[src/rtl/adder_sum_stage_pkg.sv]
// Shared widths and buffer state encoding for the adder sum stage and its
// 2-entry output buffer.
package adder_sum_stage_pkg;

    localparam int LEN_DATA = 64;
    localparam int LEN_TAG  = 6;

    // Result record: {sum, cout, zero, neg, ovf, tag}
    function automatic int rec_width(input int len_data, input int len_tag);
        return len_data + 4 + len_tag;
    endfunction

    localparam int LEN_REC = rec_width(LEN_DATA, LEN_TAG);

    typedef enum logic [1:0] {
        BUF_EMPTY = 2'd0,
        BUF_ONE   = 2'd1,
        BUF_TWO   = 2'd2
    } buf_state_t;

endpackage : adder_sum_stage_pkg

[src/rtl/adder_skid_buf.sv]
// Generic 2-entry valid/ready skid buffer. Both in_ready and out_valid are
// registered, so no combinational path runs from out_ready to in_ready.
module adder_skid_buf
    import adder_sum_stage_pkg::*;
#(
    parameter int WIDTH = 8
) (
    input  logic             clk,
    input  logic             rst,
    input  logic             flush,
    input  logic             in_valid,
    output logic             in_ready,
    input  logic [WIDTH-1:0] in_data,
    output logic             out_valid,
    input  logic             out_ready,
    output logic [WIDTH-1:0] out_data
);

    buf_state_t       state;
    logic [WIDTH-1:0] main_p1;
    logic [WIDTH-1:0] skid_p1;
    logic             push;
    logic             pop;

    assign push     = in_valid & in_ready;
    assign pop      = out_valid & out_ready;
    assign out_data = main_p1;

    // main_p1 always holds the oldest entry; skid_p1 only fills while stalled in ONE
    always_ff @(posedge clk) begin
        if (rst) begin
            state     <= BUF_EMPTY;
            out_valid <= 1'b0;
            in_ready  <= 1'b1;
            main_p1   <= '0;
            skid_p1   <= '0;
        end else if (flush) begin
            state     <= BUF_EMPTY;
            out_valid <= 1'b0;
            in_ready  <= 1'b1;
        end else begin
            unique case (state)
                BUF_EMPTY: begin
                    if (push) begin
                        main_p1   <= in_data;
                        state     <= BUF_ONE;
                        out_valid <= 1'b1;
                        in_ready  <= 1'b1;
                    end
                end
                BUF_ONE: begin
                    if (push && pop) begin
                        main_p1 <= in_data;
                    end else if (push) begin
                        skid_p1  <= in_data;
                        state    <= BUF_TWO;
                        in_ready <= 1'b0;
                    end else if (pop) begin
                        state     <= BUF_EMPTY;
                        out_valid <= 1'b0;
                    end
                end
                BUF_TWO: begin
                    if (pop) begin
                        main_p1  <= skid_p1;
                        state    <= BUF_ONE;
                        in_ready <= 1'b1;
                    end
                end
                default: begin
                    state     <= BUF_EMPTY;
                    out_valid <= 1'b0;
                    in_ready  <= 1'b1;
                end
            endcase
        end
    end

endmodule : adder_skid_buf

[src/rtl/adder_sum_stage.sv]
// Final stage of the 64-bit prefix adder: forms sum, carry-out and ALU flags
// from the group generates and registers them through a 2-entry skid buffer.
module adder_sum_stage
    import adder_sum_stage_pkg::*;
#(
    parameter int LEN_DATA = adder_sum_stage_pkg::LEN_DATA,
    parameter int LEN_TAG  = adder_sum_stage_pkg::LEN_TAG
) (
    input  logic                clk,
    input  logic                rst,
    input  logic                in_valid,
    output logic                in_ready,
    input  logic [LEN_DATA-1:0] generate_in,
    input  logic [LEN_DATA-1:0] half_sum_in,
    input  logic                cin,
    input  logic                sub_in,
    input  logic [LEN_TAG-1:0]  tag_in,
    input  logic                flush,
    output logic                out_valid,
    input  logic                out_ready,
    output logic [LEN_DATA-1:0] sum_out,
    output logic                cout_out,
    output logic                zero_out,
    output logic                neg_out,
    output logic                ovf_out,
    output logic [LEN_TAG-1:0]  tag_out
);

    localparam int WIDTH = rec_width(LEN_DATA, LEN_TAG);

    // Carry into bit i is the group generate of bit i-1; cin enters at bit 0
    // and G[MSB] becomes the carry out of the word.
    function automatic logic [LEN_DATA:0] carry_vec(input logic [LEN_DATA-1:0] gen,
                                                    input logic                cin_bit);
        return {gen, cin_bit};
    endfunction

    logic [LEN_DATA:0]   carry_p0;
    logic [LEN_DATA-1:0] sum_p0;
    logic                cout_p0;
    logic                zero_p0;
    logic                neg_p0;
    logic                ovf_p0;
    logic [WIDTH-1:0]    rec_p0;
    logic [WIDTH-1:0]    rec_p1;

    // p0: combinational sum and flags
    assign carry_p0 = carry_vec(generate_in, cin);
    assign sum_p0   = half_sum_in ^ carry_p0[LEN_DATA-1:0];
    assign cout_p0  = carry_p0[LEN_DATA] ^ sub_in;
    assign ovf_p0   = carry_p0[LEN_DATA-1] ^ carry_p0[LEN_DATA];
    assign zero_p0  = ~|sum_p0;
    assign neg_p0   = sum_p0[LEN_DATA-1];
    assign rec_p0   = {sum_p0, cout_p0, zero_p0, neg_p0, ovf_p0, tag_in};

    // p1: registered result held in the skid buffer
    adder_skid_buf #(
        .WIDTH (WIDTH)
    ) u_skid_buf (
        .clk       (clk),
        .rst       (rst),
        .flush     (flush),
        .in_valid  (in_valid),
        .in_ready  (in_ready),
        .in_data   (rec_p0),
        .out_valid (out_valid),
        .out_ready (out_ready),
        .out_data  (rec_p1)
    );

    assign {sum_out, cout_out, zero_out, neg_out, ovf_out, tag_out} = rec_p1;

endmodule : adder_sum_stage

[config.mk]
export PLATFORM = ihp-sg13g2
export DESIGN_NAME = adder_sum_stage
export DESIGN_NICKNAME = d
export VERILOG_FILES = /design/src/rtl/adder_sum_stage_pkg.sv /design/src/rtl/adder_skid_buf.sv /design/src/rtl/adder_sum_stage.sv
export SDC_FILE = /design/constraint.sdc
export NUM_CORES = 1
export LEC_CHECK = 0
export ABC_AREA = 1
export BUFFER_PORTS_ARGS = -buffer_cell sg13g2_buf_1
export CAP_MARGIN = 10
export CORE_MARGIN = 24
export CORE_UTILIZATION = 45
export DETAILED_ROUTE_END_ITERATION = 16
export GPL_ROUTABILITY_DRIVEN = 0
export PLACE_DENSITY = 0.76
export SKIP_LAST_GASP = 1
export SYNTH_ARGS = -nofsm -noshare
export SYNTH_HDL_FRONTEND = slang
export SYNTH_SLANG_ARGS = --single-unit
export TNS_END_PERCENT = 20
[constraint.sdc]
create_clock -name clk -period 3.15 [get_ports clk]
set_input_delay 0.1575 -clock clk [delete_from_list [all_inputs] [get_ports clk]]
set_output_delay 0.1575 -clock clk [all_outputs]
set_load 0.005 [all_outputs]
Yosys cells after proc, flatten, opt, wreduce, memory -nomap -nowiden
Cells that the tools add are included.
W data, S select, Z words.
{"block": "totals", "elab_cells": 53, "input_bits": 141, "output_inout_bits": 76, "regBits": 152}
{"block": "classes", "reduce_logical": 11, "n_eq_ne": 10, "bitwise": 8, "muxes": 19}
{"op": "$mux W74", "count": 3}
{"op": "$pmux W74 S3", "count": 1}
{"op": "$reduce_or A64 Y1", "count": 1}
{"op": "$xor A64 B64 Y64", "count": 1}
{"op": "$reduce_and A4 Y1", "count": 3}
{"op": "$mux W2", "count": 5}
{"op": "$ne A2 B1 Y1 const B", "count": 5}
{"op": "$reduce_and A5 Y1", "count": 2}
{"op": "$mux W1", "count": 7}
{"op": "$pmux W1 S3", "count": 2}
{"op": "$pmux W2 S3", "count": 1}
{"op": "$ne A2 B2 Y1 const B", "count": 2}
{"op": "$ne A3 B1 Y1 const B", "count": 1}
{"op": "$not A1 Y1", "count": 3}
{"op": "$reduce_bool A3 Y1", "count": 1}
{"op": "$and A1 B1 Y1", "count": 2}
{"op": "$eq A2 B1 Y1 const B", "count": 1}
{"op": "$eq A2 B2 Y1 const B", "count": 1}
{"op": "$logic_not A2 Y1", "count": 1}
{"op": "$reduce_or A2 Y1", "count": 1}
{"op": "$xor A1 B1 Y1", "count": 2}
{"op": "$logic_and A1 B1 Y1", "count": 1}
{"op": "$logic_not A1 Y1", "count": 1}

Depth between registers and ports, before layout
Gate-level depths: netlist of the first run.
{"block": "depth", "word_depth": 5, "mapped_depth": 12, "ltp_nobuf": 10}

Modules after synthesis
A second synthesis of the first run with hierarchy kept.
{"block": "unflattened", "cells_unflattened": 1126, "hier_area_um2": 15910.5}
{"module": "adder_skid_buf", "seq_area_each_um2": 7446.3, "instances": 1, "area_each_um2": 14146.9, "cells_each": 933}
{"module": "adder_sum_stage", "seq_area_each_um2": 0.0, "instances": 1, "area_each_um2": 1763.6, "cells_each": 193}

Worst setup path before layout of the first run
Ideal clock, no wire load.
{"block": "synth_path", "kind": "reg-to-reg", "startpoint": "reg u_skid_buf.state[1]", "endpoint": "reg u_skid_buf.main_p1[30] (netlist: u_skid_buf.out_data[30])", "period_less_slack_ns": 1.119, "setup_ns": 0.123, "setup_slack_ns": 2.031, "t_required_ns": 3.027, "stages_incl_launch_ff": 13, "path_buffers": 3, "arrival_time_ns": 0.996, "cell_sequence": "dfrbpq_1 inv_4 nor2_2 buf_8 inv_4 o21ai_1 nor2_1 nand2_2 inv_2 buf_8 buf_8 o21ai_1 a21oi_2"}
{"block": "synth_via", "elab_chain_cells": 3, "word_cells_on_any_way": 9, "cone_classes": "5 x eq/ne; 1 x mux; 3 x reduce/logical"}
{"element": "from (decl)", "line": "adder_skid_buf.sv:19", "source": "buf_state_t state;"}
{"element": "from (signal assigned)", "line": "adder_skid_buf.sv:32", "source": "state <= BUF_EMPTY;"}
{"element": "from (signal assigned)", "line": "adder_skid_buf.sv:38", "source": "state <= BUF_EMPTY;"}
{"element": "from (signal assigned)", "line": "adder_skid_buf.sv:46", "source": "state <= BUF_ONE;"}
{"element": "$eq A2 B2 Y1, or another cell as far along", "line": "adder_skid_buf.sv:42", "source": "unique case (state)"}
{"element": "$ne A2 B1 Y1 (no line) / $reduce_bool A3 Y1 (equally long branches)"}
{"element": "$reduce_and A5 Y1 (no line)"}
{"element": "to (signal assigned)", "line": "adder_skid_buf.sv:45", "source": "main_p1 <= in_data;"}
{"element": "to (signal assigned)", "line": "adder_skid_buf.sv:53", "source": "main_p1 <= in_data;"}
{"element": "to (signal assigned)", "line": "adder_skid_buf.sv:65", "source": "main_p1 <= skid_p1;"}
{"element": "to (decl)", "line": "adder_skid_buf.sv:20", "source": "logic [WIDTH-1:0] main_p1;"}
Parallel ways exist; a longest one is shown, timed or not.
A chain may end at the register's enable or synchronous reset.

Worst setup path after layout of the first run
{"block": "layout_path", "startpoint": "reg u_skid_buf.state[1]", "endpoint": "reg u_skid_buf.main_p1[44] (netlist: u_skid_buf.out_data[44])"}
The elaborated chain is that of the path after synthesis.

==> impl_metrics.env, run 1 <==
export IMPL_status="complete, but fails checks"
export IMPL_failed_checks="max-fanout violations"
export IMPL_ys_ff_latch=150
export IMPL_area_delta_synth_final_pct=28.9
export IMPL_firstDrtPassIters=4
export IMPL_nets=1420
export IMPL_die_x_um=225
export IMPL_synth_top_area_cell="dfrbpq_1"
export IMPL_setup_viol_count_final=0
export IMPL_io_buffers=216
export IMPL_cp_startpoint="u_skid_buf.state[1]"
export IMPL_fin_crit_sh=0.565
export IMPL_syn_area_sq_um=14100
export IMPL_hold_end="u_skid_buf.skid_p1[0]"
export IMPL_vias_per_cell=5.34
export IMPL_rrSetupSlack_ns=1.37
export IMPL_r2r_end="u_skid_buf.out_data[44]"
export IMPL_num_vias=6878
export IMPL_drc=0
export IMPL_crit_arrival_ns=2.02
export IMPL_worst_pin_slew_ns=0.231
export IMPL_cp_slowest_cell="dfrbpq_1"
export IMPL_crit_fanout=8
export IMPL_p_per_area_nw_per_um2=293
export IMPL_cts_setup_buffers=0
export IMPL_cp_required_ns=3.39
export IMPL_critPathMaxStageDelay_ns=0.21
export IMPL_finalSetupTns_ns=0
export IMPL_grt_first_pass_wirelength_um=46900
export IMPL_drv_fanout=1
export IMPL_antenna_found_initial=0
export IMPL_drive_gt1_frac=0.0870
export IMPL_synth_top_area_share=0.520
export IMPL_antenna_cells=0
export IMPL_dieHeight_um=225
export IMPL_clkSinkCount=150
export IMPL_detail_route_antenna_nets=0
export IMPL_seq_area_frac_synth=0.520
export IMPL_rr_startpoint="u_skid_buf.state[1]"
export IMPL_path_cells="inv_4 -> nor2_2 -> buf_1 -> buf_1 -> buf_1 -> buf_1 -> buf_1 -> buf_1 -> nor2_1 -> a21oi_1 -> a21oi_2"
export IMPL_rsz0062_at_grt="no"
export IMPL_wl_per_cell_um=23.5
export IMPL_ctsResizeCount=0
export IMPL_slew_headroom=0.908
export IMPL_core_region_area_sq_um=30800
export IMPL_min_path_cells=3
export IMPL_synthCells=828
export IMPL_clk_pin_slew_worst_paths_ns=0.03
export IMPL_ys_types=22
export IMPL_synth_area_top_cells="dfrbpq_1 (52%), a21oi_1 (11%), o21ai_1 (9.6%)"
export IMPL_routed_wirelength_um=30200
export IMPL_clock_fmax_mhz=562
export IMPL_hold_violations=0
export IMPL_fin_skew_ns=0.00596
export IMPL_cts_max_path_buffers=3
export IMPL_syn_area_per_cell_sq_um=17.1
export IMPL_drt_initial_drc_count=300
export IMPL_rows=46
export IMPL_grt_overflow=0
export IMPL_dpl_hpwl_um=24800
export IMPL_worstSetupStartpointType="register"
export IMPL_nWellTaps=0
export IMPL_min_path_type="input pin to register"
export IMPL_crit_path_end_kind="register"
export IMPL_hold_ws_ns=0.0357
export IMPL_die_area_sq_um=50700
export IMPL_p_leak_nw=887
export IMPL_holdCritStartpoint="tag_in[0]"
export IMPL_cts_root_buf="buf_8"
export IMPL_post_route_min_period_ns=1.78
export IMPL_slew_viol_final=0
export IMPL_htreeDepth=5
export IMPL_first_global_vias=7252
export IMPL_clock_latency_ns=0.37
export IMPL_cts_tree="done"
export IMPL_cts_inserted_buffers=49
export IMPL_ys_warn_count=1
export IMPL_cpMostUsedCell="buf_1"
export IMPL_drv_cap=0
export IMPL_post_route_util=0.592
export IMPL_crit_type="register to register"
export IMPL_r2r_cells=11
export IMPL_ioPinCount=217
export IMPL_track_usage=0.0791
export IMPL_grt_max_degree=17
export IMPL_worst_ir_drop_vdd_v=0.00535
export IMPL_initial_utilization=0.459
==> flip-flops by register name, indices dropped and copies added (netlist names) <==
signal,flops
u_skid_buf.out_data,73
u_skid_buf.skid_p1,73
u_skid_buf.state,2
u_skid_buf.in_ready,1
u_skid_buf.out_valid,1
==> logic make-up (layout without fill, tap and decap cells) <==
kind of cell,count (synthesis),count (layout),share of synthesized area
flops,150,150,0.520
other cells,1,150,0.000513
compound gates,370,370,0.257
buf+inv,83,393,0.0722
xor+xnor,66,66,0.0677
simple gates,158,158,0.0833
==> routing by layer <==
metal	wire, um	up-vias	GRT usage
Metal4	468	2	0
Metal3	13700	96	0.128
Metal1	-	3713	-
Metal2	16100	3067	0.195
Metal5	2	-	0
==> cell usage in the layout, fill, tap and decap left out <==
cell type and instances:
dlygate4sd3_1 5, dfrbpq_1 150, tiehi 150, buf_2 3, inv_1 23, nor3_1 2
o21ai_1 149, nor2_2 3, buf_16 16, nand3b_1 1, nand2_1 48, a21oi_1 171
buf_1 308, xnor2_1 64, nand3_1 2, nand2_2 2, xor2_1 2, inv_2 2
a21oi_2 50, buf_8 33, nor2_1 100, inv_4 3
==> where the power goes <==
group / switching (W) / total [W] / internal [W]
clock: 0.000662 / 0.00218 / 0.00151
sequential: 0.0000356 / 0.00274 / 0.00271
combinational: 0.000265 / 0.000422 / 0.000156
total: 0.000963 / 0.00534 / 0.00438
==> stage by stage <==
step,instances,setup slack (ns),power (W),area (sq um)
after floorplan,977,2.03,0.00304,15200
after global placement,1223,1.43,0.00317,16600
after detailed placement,1223,1.37,0.00318,16600
after CTS,1287,1.34,0.00538,18200
after global routing,1287,1.19,0.00553,18200
final,1287,1.37,0.00534,18200
==> worst max-delay path, delay by kind of cell, from the launching register on <==
kind	cells	cell delay [ns]
AOI/OAI and AO/OA	2	0.17
buffers and inverters	7	1.09
DFF	1	0.21
and+or+nand+nor	2	0.18
==> final cells by class <==
class / count / area, sq um
tie: 150 / 1090
inverter: 18 / 118
timing repair buffer: 316 / 2340
sequential: 150 / 7350
multi-input combinational: 594 / 5760
fill: 1669 / 12600
clock buffer: 49 / 1500
clock inverter: 10 / 54.4
==> Yosys cell counts <==
| master | instances |
|---|---|
| nor3_1 | 2 |
| a21oi_1 | 171 |
| buf_16 | 6 |
| nand3_1 | 2 |
| inv_2 | 2 |
| nor2_1 | 100 |
| nand3b_1 | 1 |
| tiehi | 1 |
| buf_8 | 10 |
| dfrbpq_1 | 150 |
| buf_1 | 33 |
| nor2_2 | 3 |
| inv_1 | 13 |
| o21ai_1 | 149 |
| a21oi_2 | 50 |
| buf_2 | 14 |
| xnor2_1 | 64 |
| nand2_1 | 48 |
| buf_4 | 2 |
| nand2_2 | 2 |
| inv_4 | 3 |
| xor2_1 | 2 |
==> how the worst max path moves through the flow <==
stage | endpoint | slack [ns] | depth (start not counted)
detailed placement | u_skid_buf.out_data[44] | 1.37 | 11
global route | u_skid_buf.out_data[44] | 1.19 | 11
global placement | u_skid_buf.out_data[44] | 1.43 | 11
finish | u_skid_buf.out_data[44] | 1.37 | 11
floorplan | u_skid_buf.out_data[30] | 2.03 | 12
CTS | u_skid_buf.out_data[44] | 1.34 | 11
==> timing repair <==
action	4_1_cts	5_1_grt
hold endpoints to repair	5	0
hold buffers	5	0
endpoints found under the setup margin	0	0
No activity file was read; power rests on OpenSTA's default activity.
==> run 2, diff against run 1 <==
PLACE_DENSITY = 0.79   (was 0.76)
clock period = 1.5 ns   (was 3.15 ns; I/O delays follow)
==> run 2 against run 1 <==
  * The flow still finishes with violations (max-fanout violations)
  * Utilization rose by 7.8 points
  * Register-to-register slack worse by 1.3 ns
  * Clock power up 110%
  * Via count increased by 12%
  * Critical endpoint is now u_skid_buf.out_data[62]
  * Largest cell class unchanged
  * Largest power group unchanged
==> impl_metrics.env, run 2 (same netlist as run 1, synthesis figures left out) <==
export IMPL_clkPwrFrac=0.396
export IMPL_failed_checks="max-fanout violations"
export IMPL_critPathMaxStageDelay_ns=0.21
export IMPL_clk_pin_slew_worst_paths_ns=0.03
export IMPL_cts_tree="done"
export IMPL_first_global_vias=7829
export IMPL_internal_power_w=0.00949
export IMPL_status="complete, but fails checks"
export IMPL_num_vias=7683
export IMPL_p_leak_nw=817
export IMPL_p_per_area_nw_per_um2=564
export IMPL_dieHeight_um=225
export IMPL_cp_slowest_cell="dfrbpq_1"
export IMPL_slew_viol_final=0
export IMPL_antenna_found_initial=0
export IMPL_critical_path_buf_inv_count=6
export IMPL_rsz0062_at_grt="yes"
export IMPL_p_switching_w=0.00214
export IMPL_final_cells=1432
export IMPL_die_area_sq_um=50700
export IMPL_crit_family="buffers and inverters"
export IMPL_min_path_type="input pin to register"
export IMPL_post_route_min_period_ns=1.41
export IMPL_vias_per_cell=5.37
export IMPL_grt_max_degree=17
export IMPL_fin_area_sq_um=20600
export IMPL_nets=1565
export IMPL_setup_viol_count_final=0
export IMPL_clock_latency_ns=0.37
export IMPL_pre_cts_ws_ns=0.105
export IMPL_cts_inserted_buffers=49
export IMPL_ioPinCount=217
export IMPL_io_buffers=216
export IMPL_core_region_area_sq_um=30800
export IMPL_crit_path_end_kind="register"
export IMPL_wl_per_cell_um=25.1
export IMPL_area_delta_synth_final_pct=45.9
export IMPL_firstDrtPassIters=4
export IMPL_crit_fanout=8
export IMPL_drv_fanout=1
export IMPL_worstSetupStartpointType="register"
export IMPL_power_frac_seq=0.496
export IMPL_clkSinkCount=150
export IMPL_routed_wirelength_um=35900
export IMPL_layout_common_cells="buf_1 (299), a21oi_1 (171), dfrbpq_1 (150), tiehi (150), o21ai_1 (149)"
export IMPL_switching_share=0.184
export IMPL_dp_cells=1239
export IMPL_dpl_hpwl_um=25500
export IMPL_grt_overflow=0
export IMPL_fin_skew_ns=0.00403
export IMPL_drv_cap=0
export IMPL_detail_route_antenna_nets=0
export IMPL_postPlaceCellArea_sq_um=16900
export IMPL_track_usage=0.0928
export IMPL_cts_root_buf="buf_8"
export IMPL_drive_gt1_frac=0.0964
export IMPL_crit_arrival_ns=1.66
export IMPL_cts_max_path_buffers=3
export IMPL_slew_headroom=0.886
export IMPL_fin_crit_sh=0.941
export IMPL_finalPower_w=0.0116
export IMPL_initial_utilization=0.459
export IMPL_worst_ir_drop_vdd_v=0.00576
export IMPL_clock_fmax_mhz=709
export IMPL_htreeDepth=5
export IMPL_antenna_cells=0
export IMPL_drc=0
export IMPL_cp_required_ns=1.75
export IMPL_path_cells="inv_2 -> nor2_2 -> inv_1 -> nor2_2 -> nand2_1 -> nand2_1 -> nand2_2 -> inv_2 -> buf_8 -> buf_4 -> buf_2 -> o21ai_1 -> a21oi_2"
export IMPL_worst_pin_slew_ns=0.285
export IMPL_crit_type="register to register"
export IMPL_rows=46
export IMPL_combPwrFrac=0.108
export IMPL_nWellTaps=0
export IMPL_finalWorstSetupSlack_ns=0.0889
export IMPL_grt_first_pass_wirelength_um=54500
export IMPL_layout_commonest_cell="buf_1"
export IMPL_hold_violations=0
export IMPL_finalSetupTns_ns=0
export IMPL_die_x_um=225
export IMPL_drt_initial_drc_count=408
[run 2: final timing paths]
path,from,slack [ns],end,cells after the start
setup / recovery,u_skid_buf.state[0],0.09,u_skid_buf.out_data[62],13
hold / removal,half_sum_in[13],0.02,u_skid_buf.skid_p1[23],3
setup reg to reg,u_skid_buf.state[0],0.09,u_skid_buf.out_data[62],13
hold reg to reg,u_skid_buf.skid_p1[1],0.29,u_skid_buf.skid_p1[1],2
[run 2: timing repair]
action                                  in CTS  in global routing
endpoints found under the hold margin       80                  1
endpoints found under the setup margin       0                 13
hold buffers                               132                  1
gates resized for setup                      0                  1
setup buffers                                0                  1
[run 2: area by class of cell]
| cell class | count | area [sq um] |
|---|---|---|
| Fill cell | 1372 | 10200 |
| Sequential cell | 150 | 7350 |
| Multi-Input combinational cell | 594 | 5760 |
| Timing Repair Buffer | 461 | 4750 |
| Clock buffer | 49 | 1500 |
| Tie cell | 150 | 1090 |
| Inverter | 18 | 118 |
| Clock inverter | 10 | 54.4 |
[run 2: through the flow]
step,hold slack [ns],utilization
floorplan,0.216,-
global placement,0.280,0.548
detailed placement,0.286,0.548
CTS,0.00248,0.669
global route,0.00327,0.670
finish,0.0174,0.670
[run 2: layer usage]
| metal | vias up | routed length [um] | global-route usage |
|---|---|---|---|
| Metal5 | - | 12 | 0 |
| Metal4 | 2 | 1550 | 0.00309 |
| Metal3 | 216 | 14900 | 0.138 |
| Metal2 | 3451 | 19500 | 0.241 |
| Metal1 | 4014 | - | - |
[run 2: power by group through the flow]
stage	clock [W]	sequential, W	combinational, W
detailed placement	0	0.00580	0.000926
global placement	0	0.00580	0.000900
floorplan	0	0.00579	0.000598
finish	0.00460	0.00576	0.00126
CTS	0.00463	0.00576	0.00123
global route	0.00483	0.00578	0.00139
[run 2: worst min-delay path: stages]
cell	delay [ns]
buf_1	0.06
xnor2_1	0.13
a21oi_1	0.08
